==> config.mk <==
export PLATFORM = asap7
export DESIGN_NAME = cpu_run_controller
export DESIGN_NICKNAME = d
export VERILOG_FILES = /design/src/rtl/cpu_run_controller.sv
export SDC_FILE = /design/constraint.sdc
export NUM_CORES = 1
export LEC_CHECK = 0
export BUFFER_PORTS_ARGS = -buffer_cell BUFx2_ASAP7_75t_R
export CAP_MARGIN = 20
export CORE_UTILIZATION = 47
export CORNER = WC
export CTS_BUF_LIST = BUFx4_ASAP7_75t_R BUFx8_ASAP7_75t_R
export DETAILED_ROUTE_END_ITERATION = 6
export PLACE_DENSITY_LB_ADDON = 0.12
export SLEW_MARGIN = 20
export SYNTH_ARGS = -nofsm -noshare
export SYNTH_HDL_FRONTEND = slang
export SYNTH_SLANG_ARGS = --single-unit
==> constraint.sdc <==
# times in ps, capacitances in fF
create_clock -name clock -period 615 [get_ports clock]
set_clock_uncertainty 20 [all_clocks]
set_input_delay 61.5 -clock clock [delete_from_list [all_inputs] [get_ports clock]]
set_output_delay 61.5 -clock clock [all_outputs]
set_load 3 [all_outputs]
==> src/rtl/cpu_run_controller.sv <==
// Load/run lifecycle sequencer for the single-cycle MIPS core: streams a program
// into instruction memory, then gates PC advance in free-run or single-step mode.
module cpu_run_controller #(
  parameter int                    DATA_WIDTH  = 32,
  parameter int                    IMEM_DEPTH  = 43,
  parameter int                    ADDR_WIDTH  = 8,
  parameter logic [DATA_WIDTH-1:0] HALT_WORD   = 32'hFFFFFFFF,
  parameter int                    CYCLE_WIDTH = 32
) (
  input  logic                   clock,
  input  logic                   reset,
  input  logic                   run_switch,
  input  logic                   step_mode,
  input  logic                   step_pulse,
  input  logic                   load_valid,
  output logic                   load_ready,
  input  logic [DATA_WIDTH-1:0]  load_data,
  output logic                   imem_we,
  output logic [ADDR_WIDTH-1:0]  imem_waddr,
  output logic [DATA_WIDTH-1:0]  imem_wdata,
  input  logic [DATA_WIDTH-1:0]  instr,
  output logic                   pc_reset,
  output logic                   cpu_enable,
  output logic                   halted,
  output logic                   err_overflow,
  output logic [2:0]             state,
  output logic [ADDR_WIDTH:0]    loaded_count,
  output logic [CYCLE_WIDTH-1:0] cycle_count
);

  localparam logic [2:0] IDLE  = 3'd0;
  localparam logic [2:0] LOAD  = 3'd1;
  localparam logic [2:0] READY = 3'd2;
  localparam logic [2:0] RUN   = 3'd3;
  localparam logic [2:0] STEP  = 3'd4;
  localparam logic [2:0] HALT  = 3'd5;

  localparam logic [ADDR_WIDTH:0] DEPTH_COUNT = (ADDR_WIDTH + 1)'(IMEM_DEPTH);

  logic [2:0]            next_state;
  logic                  step_q;
  logic                  step_rise;
  logic                  transfer;
  logic                  is_halt;
  logic                  start;
  logic                  enter_load;
  logic [ADDR_WIDTH:0]   count_next;

  assign step_rise  = step_pulse & ~step_q;
  assign load_ready = (state == LOAD);
  assign transfer   = load_ready & load_valid;
  assign is_halt    = (instr == HALT_WORD);
  assign count_next = loaded_count + {{ADDR_WIDTH{1'b0}}, transfer};

  // A word accepted in the same cycle as the start request counts toward the start.
  assign start      = run_switch && (count_next != '0);
  assign enter_load = (state == IDLE) && !run_switch;

  assign imem_we    = transfer;
  assign imem_waddr = loaded_count[ADDR_WIDTH-1:0];
  assign imem_wdata = load_data;

  always_comb begin
    next_state = state;
    case (state)
      IDLE:  if (!run_switch) next_state = LOAD;
      LOAD: begin
        if (start)                          next_state = step_mode ? STEP : RUN;
        else if (count_next == DEPTH_COUNT) next_state = READY;
      end
      READY: if (start) next_state = step_mode ? STEP : RUN;
      RUN: begin
        if (!run_switch)   next_state = IDLE;
        else if (is_halt)  next_state = HALT;
        else if (step_mode) next_state = STEP;
      end
      STEP: begin
        if (!run_switch)    next_state = IDLE;
        else if (is_halt)   next_state = HALT;
        else if (!step_mode) next_state = RUN;
      end
      HALT:  if (!run_switch) next_state = IDLE;
      default: next_state = IDLE;
    endcase
  end

  // Enable is held off while the PC is still pinned at 0 so instruction 0 runs once.
  always_comb begin
    cpu_enable = 1'b0;
    case (state)
      RUN:     cpu_enable = !pc_reset && !is_halt;
      STEP:    cpu_enable = !pc_reset && step_rise && !is_halt;
      default: cpu_enable = 1'b0;
    endcase
  end

  always_ff @(posedge clock or negedge reset) begin
    if (!reset) begin
      state        <= IDLE;
      step_q       <= 1'b0;
      pc_reset     <= 1'b1;
      halted       <= 1'b0;
      err_overflow <= 1'b0;
      loaded_count <= '0;
      cycle_count  <= '0;
    end else begin
      state    <= next_state;
      step_q   <= step_pulse;
      pc_reset <= (state == IDLE) || (state == LOAD) || (state == READY);

      if (enter_load) begin
        loaded_count <= '0;
        halted       <= 1'b0;
        err_overflow <= 1'b0;
      end else begin
        if (transfer)                        loaded_count <= count_next;
        if ((state == READY) && load_valid)  err_overflow <= 1'b1;
        if ((state != HALT) && (next_state == HALT)) halted <= 1'b1;
      end

      if (((state == LOAD) || (state == READY)) && ((next_state == RUN) || (next_state == STEP)))
        cycle_count <= '0;
      else if (cpu_enable && !(&cycle_count))
        cycle_count <= cycle_count + {{(CYCLE_WIDTH-1){1'b0}}, 1'b1};
    end
  end

endmodule
Word level (Yosys, flattened, before mapping)
Cells that the tools add are included.

cells by class
  reductions and logical operators = 24
  mux-type cells = 22
  bitwise gates (word level) = 3
  eq/ne operators = 11
  add/subtract/negate cells = 2

operators by type and width
  cell                                                  count
  2-to-1 mux 32 bit                                     2
  2-to-1 mux 3 bit                                      12
  adder 32 x 1 -> 32 bit (second input constant)        1
  equality test 32 bit (second input constant)          1
  AND reduction 32 bit                                  1
  2-to-1 mux 9 bit                                      2
  case mux 3 bit (6 select lines)                       1
  equality test 3 bit (second input constant)           4
  adder 9 x 1 -> 9 bit                                  1
  equality test 3 x 2 -> 1 bit (second input constant)  3
  equality test 9 x 6 -> 1 bit (second input constant)  1
  logical AND 1 bit                                     9
  nonzero test 9 bit                                    1
  nonzero test 2 bit                                    4
  zero test 1 bit                                       4
  logical OR 1 bit                                      4
  2-to-1 mux 1 bit                                      4
  equality test 3 x 1 -> 1 bit (second input constant)  1
  zero test 3 bit                                       1
  != test 3 bit (second input constant)                 1
  AND 1 bit                                             2
  case mux 1 bit (2 select lines)                       1
  inverter 1 bit                                        1

storage, ports and cells
  input port bits = 70
  logic and storage cells = 69
  output and inout bits = 90
  register bits after elaboration = 48

Logic depth before layout (Yosys ltp)
Gate-level depths: netlist (run 1).

  word-level depth = 11
  depth in mapped cells = 11
  mapped depth without buffers = 7

Least setup slack after synthesis (run 1)
Ideal clock, no wire load.

  path type = register to register
  from = reg cycle_count[3]
  to = reg cycle_count[16]
  setup slack = -61.4 ps
  data arrival time = 645.5 ps
  period minus slack after synthesis = 676.4 ps
  path buffers = 4
  required time = 584.1 ps
  cell stages (with the launch flop) = 12
  setup time = 10.9 ps
  cell sequence = DFFASRHQNx1 > OR5x1 > OR5x1 > BUFx3 > OR4x1 > BUFx6f > OR3x1 > AND4x1 > BUFx6f > OR2x2 > OA211x2 > BUFx3

between the ends
  word-level cells in the longest chain between the ends = 4
  elaborated cells between the ends (all ways) = 7
  those cells by class = 1 x add/sub; 2 x mux; 4 x reduce/logical

RTL lines
  item                                                                            RTL line  RTL
  start, declared                                                                 28        output logic [CYCLE_WIDTH-1:0] cycle_count
  start signal, assigned                                                          124       cycle_count <= cycle_count + {{(CYCLE_WIDTH-1){1'b0}}, 1'b1};
  parallel branches: the longest is 4 deep, another holds adder 32 x 1 -> 32 bit  n/a

Several ways; the timed one is not identified. The select of a mux whose other input is x is not followed.
A chain may end at the register's enable or synchronous reset.

Worst setup path after layout (run 1)
  from = reg cycle_count[4]
  to = reg cycle_count[3]

between the ends
  word-level cells in the longest chain between the ends = 4

RTL lines
  item                          RTL line  RTL
  AND reduction 32 bit          123       else if (cpu_enable && !(&cycle_count))
  zero test 1 bit               123
  logical AND 1 bit             123
  nonzero test 2 bit (no line)  n/a

No other way between the ends.

==> impl_metrics.ini, run 1 <==
[status]
status = finished, final reports clean

[sta]
rsz0062_at_grt = no
setup_viol = 0
period_minus_slack_ps = 601
fmax_mhz = 1660
maxSlewHeadroom = 0.627
drv_slew = 0
tightest_slew_ps = 119
timing.hold.ws_ps = 5.03
worst_slack_ps = 14.1
hold_viol = 0
fin_crit_sh = 0.977

[global_route]
grt_pass1_vias = 3886
grt_pass1_wl_mm = 1.75
grt_max_degree = 34
grt_overflow = 0
track_usage = 0.0862

[setup_path]
cpMaxStageDelayCell = DFFASRHQNx1
rr_worst_depth = 8
required_ps = 651
critPathMaxStageDelay_ps = 100
endpoint_kind = register
cp_data_arrival_time_ps = 636
rr_startpoint = cycle_count[4]$_DFFE_PN0P_
startpoint = cycle_count[4]$_DFFE_PN0P_
critPathLaunchType = register
rrSetupSlack_ps = 14
crit_chain = OR5x1, OR5x1, OR4x1, OR3x2, NAND2x1, BUFx6f, AND2x2, AO221x1
crit_type = reg -> reg
r2r-end = cycle_count[3]$_DFFE_PN0P_
crit_path_max_fanout = 14
setup.worst_path.end = cycle_count[3]$_DFFE_PN0P_
cp_common_cell = OR5x1

[detailed_routing]
totalWireLength_mm = 1.10
drt-m2-wl_microns = 374
post_drt_wl_per_cell_microns = 1.79
drtPass1Iterations = 4
m4WireLength_microns = 112
num_vias = 4115
drt_iter0_drc = 70
via_per_inst = 6.69
wl_m3_microns = 544
drtAntennaViolNets = 0
drc = 0

[clock_tree]
clock_latency_ps = 83
cts-root-buf = BUFx4
clk_pin_slew_worst_paths_ps = 40
cts_made_buffers = 5
cts_max_level = 2
clk_path_buf_depth = 2
cts.sinks = 48
tritoncts = done

[yosys]
synth_compound_area_frac = 0.174
ys.warnings.count = 1
ys_top_cells_by_area = DFFASRHQNx1 (36%), BUFx2 (8.2%), INVx1 (5.1%)
synthFlopType = DFFASRHQNx1
synth.avg_cell_area_sq_um = 0.124
yosysTopAreaCell = DFFASRHQNx1
synth-xor-area-share = 0.0318
synthSimpleGateAreaFrac = 0.289
synth_most_common_cell = INVx1
yosys_register_bits = 48
synth_top_cell_area_share = 0.357
ys_seq_area_frac = 0.357
async_reset_ff_frac = 1.00
synthTopCellsByCount = INVx1 (59), BUFx2 (57), DFFASRHQNx1 (48)
ys_types = 36
synth_comb_area_leader = simple AND/OR/NAND/NOR gates
synthAdderAreaFrac = 0
syn_inst = 409
synth_area_sq_um = 50.9

[finish]
fin_util = 0.581
nets = 608
antenna_cells = 0
final_layout_size_suffix_gt1_frac = 0.393
finish.instance_area_sq_um = 61.8
area_growth_pct = 21.5

[die]
die_height_microns = 12.4
initial_core_util = 0.478
core_sq_um = 106
ioPinCount = 160
rows = 38
die_area_sq_um = 154
die_w_microns = 12.4

[placed_design]
dpl_cell_area_sq_um = 60.0
post-dp-hpwl_microns = 868
place_ws_ps = 0.197
port_buffers = 95
routabilityCongestion = 0.540

[power_and_ir_drop]
leakage_nw = 731
power_density_nw_per_um2 = 3690
ir_drop_uv = 1200
total_power_mw = 0.228

[run]
maxCapViolations = 0

[worst_hold_path]
min_from = run_switch
hold_path.class = in -> reg
## critical path, delay by kind of cell, from the launching register on
family / cells / cell delay, ps
buffers and inverters: 1 / 41
DFF: 1 / 100
and+or+nand+nor: 6 / 370
AOI/OAI and AO/OA: 1 / 39
## metal layers
layer,track usage,up-vias,share of wire
M1,-,1553,-
M3,0.180,224,0.49
M6,0.00454,0,0.0036
M7,0,-,0
M5,0.0278,20,0.062
M4,0.0334,106,0.10
M2,0.178,2212,0.34
## through the flow
step                cells  TNS (ps)
floorplan             456      -801
global placement      599         0
detailed placement    599         0
CTS                   610         0
global route          615         0
finish                615         0
## logic make-up (layout without fill, tap and decap cells)
logic type | after synthesis | after routing
and+or+nand+nor | 155 | 155
DFF | 48 | 48
xor gates and xnor gates | 10 | 10
buffers and inverters | 123 | 206
AOI/OAI and AO/OA | 72 | 72
other | 1 | 48
## report_power, final
part / leakage (nW) / total, mW / internal [mW] / switching [mW]
clock: 14.9 / 0.0427 / 0.0203 / 0.0224
combinational: 625 / 0.121 / 0.0514 / 0.0692
sequential: 91.3 / 0.0641 / 0.0560 / 0.00804
## sequential cells by signal (all words and copies together) (netlist names)
name          cells
cycle_count      32
err_overflow      1
halted            1
loaded_count      9
pc_reset          1
state             3
step_q            1
## repair_timing
item / 4_1_cts / 5_1_grt
hold endpoints to repair: 6 / 2
setup buffers: 0 / 1
resized for setup: 2 / 4
hold buffers: 3 / 2
setup endpoints to repair: 2 / 10
## cell usage in the layout, fill, tap and decap left out, types with 14 or more instances in the layout
master,Yosys,layout
AND4x1,15,14
AO21x1,22,22
AND2x2,14,14
BUFx2,57,132
NAND2x1,24,24
OR3x1,22,21
INVx1,59,59
DFFASRHQNx1,48,48
AND3x1,25,23
TIEHIx1,1,48
OA21x2,19,19
NOR2x1,18,18
## how the worst min path moves through the flow
stage / to / slack (ps) / cells after the start
6_report: err_overflow$_DFFE_PN0P_ / 5 / 3
5_1_grt: step_q$_DFF_PN0_ / 4 / 3
4_1_cts: err_overflow$_DFFE_PN0P_ / 4 / 3
3_5_place_dp: step_q$_DFF_PN0_ / 52 / 1
3_3_place_gp: step_q$_DFF_PN0_ / 51 / 1
2_1_floorplan: pc_reset$_DFF_PN1_ / -1 / 0
## cell type report
type	count	area, sq um
Multi-Input combinational cell	237	25.3
Timing Repair Buffer	139	10.6
Sequential cell	48	18.2
Inverter	59	2.58
Fill cell	627	44.6
Tap cell	76	2.22
Clock buffer	8	0.889
Tie cell	48	2.10
(Power assumes the default switching activity.)
==> inputs of run 2 (changes only) <==
--- a/config.mk
+++ b/config.mk
@@ -12,6 +12,7 @@
 export CTS_BUF_LIST = BUFx4_ASAP7_75t_R BUFx8_ASAP7_75t_R
 export DETAILED_ROUTE_END_ITERATION = 6
 export PLACE_DENSITY_LB_ADDON = 0.12
+export SETUP_SLACK_MARGIN = 30.0
 export SLEW_MARGIN = 20
 export SYNTH_ARGS = -nofsm -noshare
 export SYNTH_HDL_FRONTEND = slang
==> impl_metrics.ini, run 2 (synthesized netlist as in run 1, its figures left out) <==
[status]
status = finished, final reports clean

[die]
die_height_microns = 12.4
die_area_sq_um = 154
rows = 38
die_w_microns = 12.4
core_sq_um = 106
initial_core_util = 0.478
ioPinCount = 160

[clock_tree]
cts_max_level = 2
clock_latency_ps = 85
clk_pin_slew_worst_paths_ps = 42
tritoncts = done
cts-root-buf = BUFx4
cts_made_buffers = 5
cts.sinks = 48
clk_path_buf_depth = 2

[setup_path]
crit_path_max_fanout = 5
crit_family = simple AND/OR/NAND/NOR gates
rr_worst_depth = 9
r2r-end = cycle_count[18]$_DFFE_PN0P_
cp.buffers_inverters = 2
required_ps = 652
crit_chain = OR5x1, OR5x1, OR4x1, BUFx3, NOR2x1, AND4x2, BUFx3, AO31x2, AND3x1
crit_type = reg -> reg
critPathLaunchType = register
rr_startpoint = cycle_count[4]$_DFFE_PN0P_
cp_data_arrival_time_ps = 625
rrSetupSlack_ps = 27
critPathMaxStageDelay_ps = 98
endpoint_kind = register
cpMaxStageDelayCell = DFFASRHQNx1

[detailed_routing]
num_vias = 4073
totalWireLength_mm = 1.12
post_drt_wl_per_cell_microns = 1.80
drtAntennaViolNets = 0
drc = 0
wl_m3_microns = 506
drt_iter0_drc = 83
drt-m2-wl_microns = 433
drtPass1Iterations = 4
m4WireLength_microns = 121
via_per_inst = 6.56

[global_route]
grt_pass1_wl_mm = 1.79
grt_overflow = 0
grt_max_degree = 27
track_usage = 0.0887
grt_pass1_vias = 3784

[sta]
tightest_slew_ps = 186
setup_viol = 0
fin_crit_sh = 0.955
period_minus_slack_ps = 588
worst_slack_ps = 27.4
fmax_mhz = 1700
rsz0062_at_grt = yes
drv_slew = 0
hold_viol = 0
maxSlewHeadroom = 0.418

[placed_design]
place_ws_ps = 11.8
port_buffers = 95
placedCellCount = 598
post-dp-hpwl_microns = 861
routabilityCongestion = 0.554

[finish]
nets = 614
top_register = cycle_count
area_growth_pct = 22.3
largest_reg_flops = 32
antenna_cells = 0
final_cell_mix = BUFx2 (134), INVx1 (58), DFFASRHQNx1 (48), TIEHIx1 (48)
final_layout_size_suffix_gt1_frac = 0.404
fin_util = 0.585
mostFrequentLayoutCell = BUFx2
n_fill_cell = 602
reg_top3 = cycle_count (32), loaded_count (9), state (3)
finalNonFillerCells = 621

[power_and_ir_drop]
total_power_mw = 0.227
power_density_nw_per_um2 = 3640
ir_drop_uv = 1400
leakage_nw = 747

[run]
maxCapViolations = 0

[worst_hold_path]
hold_path.class = in -> async
run 2: worst max-delay path by stage:
stage | startpoint | end | slack [ps] | depth (start not counted)
after floorplan | cycle_count[3]$_DFFE_PN0P_ | cycle_count[16]$_DFFE_PN0P_ | -49 | 11
after global placement | cycle_count[4]$_DFFE_PN0P_ | cycle_count[20]$_DFFE_PN0P_ | 19 | 9
after detailed placement | cycle_count[4]$_DFFE_PN0P_ | cycle_count[18]$_DFFE_PN0P_ | 12 | 9
after CTS | cycle_count[4]$_DFFE_PN0P_ | cycle_count[18]$_DFFE_PN0P_ | 26 | 9
after global routing | cycle_count[2]$_DFFE_PN0P_ | cycle_count[18]$_DFFE_PN0P_ | 11 | 9
final | cycle_count[4]$_DFFE_PN0P_ | cycle_count[18]$_DFFE_PN0P_ | 27 | 9
run 2: layer usage:
| layer | part of all wire | global-route usage |
|---|---|---|
| M2 | 0.39 | 0.205 |
| M3 | 0.45 | 0.164 |
| M4 | 0.11 | 0.0387 |
| M5 | 0.047 | 0.0299 |
| M6 | 0.00090 | 0.00248 |
| M7 | 0 | 0 |
run 2: metrics by stage:
stage	setup TNS, ps	hold WS, ps	instance area [sq um]
detailed placement	0	51.9	60.0
global placement	0	51.7	60.0
global route	0	2.89	62.3
floorplan	-819	-1.34	53.2
finish	0	3.22	62.3
CTS	0	2.03	61.8
run 2: what timing repair did:
| action | CTS | global route |
|---|---|---|
| setup endpoints to repair | 12 | 29 |
| resized for setup | 7 | 10 |
| pin swaps | 3 | 2 |
| gates cloned | 0 | 1 |
| hold buffers | 3 | 0 |
| endpoints found under the hold margin | 25 | 0 |
| setup buffers | 8 | 3 |
run 2: layout make-up:
class,count,area (sq um),share of cell area
multi-input combinational,237,25.5,0.409
sequential,48,18.2,0.292
timing repair buffer,145,10.9,0.176
inverter,59,2.60,0.0417
tap,76,2.22,0.0356
tie,48,2.10,0.0337
clock buffer,6,0.612,0.00983
clock inverter,2,0.131,0.00211
run 2: worst reg2reg max path, stage delays in order (launching register included):
cell	delay (ps)
DFFASRHQNx1	98
OR5x1	80
OR5x1	75
OR4x1	66
BUFx3	39
NOR2x1	20
AND4x2	62
BUFx3	36
AO31x2	31
AND3x1	36
run 2: report_power, final:
group / internal, mW / switching (mW)
Combinational: 0.0534 / 0.0713
Sequential: 0.0559 / 0.00744
Clock: 0.0147 / 0.0232
==> inputs of run 3 (changes only) <==
--- a/config.mk
+++ b/config.mk
@@ -11,7 +11,8 @@
 export CORNER = WC
 export CTS_BUF_LIST = BUFx4_ASAP7_75t_R BUFx8_ASAP7_75t_R
 export DETAILED_ROUTE_END_ITERATION = 6
-export PLACE_DENSITY_LB_ADDON = 0.12
+export GPL_TIMING_DRIVEN = 0
+export PLACE_DENSITY = 0.81
 export SETUP_SLACK_MARGIN = 30.0
 export SLEW_MARGIN = 20
 export SYNTH_ARGS = -nofsm -noshare
==> impl_metrics.ini, run 3 (synthesized netlist as in run 1, its figures left out) <==
[setup_path]
crit_family = simple AND/OR/NAND/NOR gates
crit_chain = OR5x1, OR5x1, BUFx3, OR4x1, BUFx6f, OR3x1, NAND2x2, BUFx6f, OA21x2, AND3x1
cp.buffers_inverters = 3
rr_startpoint = cycle_count[3]$_DFFE_PN0P_
endpoint_kind = register
cp_data_arrival_time_ps = 676
rrSetupSlack_ps = -25
crit_type = reg -> reg
rr_worst_depth = 10
required_ps = 652
crit_path_max_fanout = 5
cpMaxStageDelayCell = DFFASRHQNx1
critPathLaunchType = register
r2r-end = cycle_count[12]$_DFFE_PN0P_
critPathMaxStageDelay_ps = 102

[power_and_ir_drop]
p_sw_mw = 0.113
seqPwrFrac = 0.243
leakage_nw = 904
ir_drop_uv = 1650
power.share.clock = 0.158
power.internal_mw = 0.136
power_density_nw_per_um2 = 3550
p_sw_frac = 0.454
pwr-share-comb = 0.599

[clock_tree]
cts_made_buffers = 5
clk_path_buf_depth = 2
tritoncts = done
cts-root-buf = BUFx4
cts.sinks = 48
clock_latency_ps = 87
cts_max_level = 2
clk_pin_slew_worst_paths_ps = 49

[sta]
hold_viol = 0
fmax_mhz = 1560
maxSlewHeadroom = 0.633
worst_slack_ps = -24.7
drv_slew = 0
setup_viol = 29
period_minus_slack_ps = 640
rsz0062_at_grt = yes
fin_crit_sh = 1.04
tightest_slew_ps = 118
timing.hold.ws_ps = 5.57

[die]
die_w_microns = 12.4
die_area_sq_um = 154
ioPinCount = 160
die_height_microns = 12.4
initial_core_util = 0.478
core_sq_um = 106
rows = 38

[detailed_routing]
drt_iter0_drc = 71
totalWireLength_mm = 1.28
m4WireLength_microns = 171
drc = 0
via_per_inst = 6.56
wl_m3_microns = 652
drtPass1Iterations = 4
drtAntennaViolNets = 0
num_vias = 4647
drt-m2-wl_microns = 387
top_layer_used = M5
post_drt_wl_per_cell_microns = 1.81

[finish]
area_growth_pct = 38.4
nets = 701
finalNonFillerCells = 708
largest_reg_flops = 32
final_cell_mix = BUFx2 (202), INVx1 (57), DFFASRHQNx1 (48), TIEHIx1 (48), AND3x1 (23)
reg_top3 = cycle_count (32), loaded_count (9), state (3)
n_fill_cell = 591
finish.instance_area_sq_um = 70.5
mostFrequentLayoutCell = BUFx2
antenna_cells = 0
final_layout_size_suffix_gt1_frac = 0.491
top_register = cycle_count

[global_route]
grt_pass1_wl_mm = 1.98
track_usage = 0.0969
grt_pass1_vias = 4532
grt_max_degree = 25
grt_overflow = 0

[placed_design]
routabilityCongestion = 0.534
dpl_cell_area_sq_um = 65.2
post-dp-hpwl_microns = 950
placedCellCount = 660
port_buffers = 126

[run]
maxCapViolations = 0

[worst_hold_path]
min_from = run_switch
holdPathStages = 3
hold_end = err_overflow$_DFFE_PN0P_
hold_path.class = in -> reg

[status]
violations = negative setup slack
status = complete, but fails checks
## run 3: cell count changes in the layout (fill, tap and decap cells not counted), moves of 2 or more
cell | previous run | this run
NAND2x2 | 0 | 2
BUFx6f | 3 | 12
BUFx2 | 134 | 202
AND4x2 | 2 | 0
NAND2x1 | 24 | 22
AND4x1 | 13 | 15
BUFx3 | 7 | 15
## run 3: through the flow
stage          TNS, ps  worst slack, ps  power [mW]   util
2_1_floorplan     -819            -48.7       0.165      -
3_3_place_gp     -1733            -78.2       0.195  0.607
3_5_place_dp     -1823            -83.5       0.198  0.613
4_1_cts           -192            -16.3       0.245  0.653
5_1_grt           -784            -37.5       0.258  0.662
6_report          -381            -24.7       0.250  0.662
## run 3: worst max path at each step
| stage | endpoint | cells after the start | startpoint | slack, ps |
|---|---|---|---|---|
| 6_report | cycle_count[12]$_DFFE_PN0P_ | 10 | cycle_count[3]$_DFFE_PN0P_ | -25 |
| 5_1_grt | cycle_count[16]$_DFFE_PN0P_ | 11 | cycle_count[2]$_DFFE_PN0P_ | -38 |
| 4_1_cts | cycle_count[16]$_DFFE_PN0P_ | 11 | cycle_count[2]$_DFFE_PN0P_ | -16 |
| 3_5_place_dp | cycle_count[12]$_DFFE_PN0P_ | 10 | cycle_count[3]$_DFFE_PN0P_ | -84 |
| 3_3_place_gp | cycle_count[12]$_DFFE_PN0P_ | 10 | cycle_count[3]$_DFFE_PN0P_ | -78 |
| 2_1_floorplan | cycle_count[16]$_DFFE_PN0P_ | 11 | cycle_count[3]$_DFFE_PN0P_ | -49 |
## run 3: worst register-to-register path, stage delays in order (launching register included)
cell,delay (ps)
DFFASRHQNx1,102
OR5x1,82
OR5x1,64
BUFx3,33
OR4x1,62
BUFx6f,32
OR3x1,64
NAND2x2,43
BUFx6f,38
OA21x2,33
AND3x1,38
## run 3: cell type report
class | instances | area [sq um] | share of cell area
plain buffers | 64 | 5.58 | 0.0792
clock buffers | 5 | 0.510 | 0.00724
multi-input cells | 237 | 25.8 | 0.366
flip-flops and latches | 48 | 18.2 | 0.258
tie cells | 48 | 2.10 | 0.0298
repair buffers | 168 | 13.0 | 0.185
inverters | 59 | 2.61 | 0.0370
clock inverters | 3 | 0.467 | 0.00662
well taps | 76 | 2.22 | 0.0315
## run 3: power by group through the flow
stage	Clock (mW)	Combinational, mW	Sequential [mW]
6_report	0.0395	0.150	0.0607
4_1_cts	0.0398	0.145	0.0605
3_3_place_gp	0	0.131	0.0641
2_1_floorplan	0	0.101	0.0633
5_1_grt	0.0420	0.155	0.0610
3_5_place_dp	0	0.133	0.0642
## run 3: timing repair
item,in CTS,in global routing
hold endpoints to repair,49,0
setup buffers,27,6
hold buffers,5,0
pin swaps,9,4
resized for setup,19,15
cloned,1,1
endpoints found under the setup margin,34,34
## run 3: layer usage
metal	track usage	vias to the layer above
M1	-	1739
M2	0.187	2435
M3	0.216	382
M5	0.0269	0
M7	0	-
M6	0	0
M4	0.0416	91
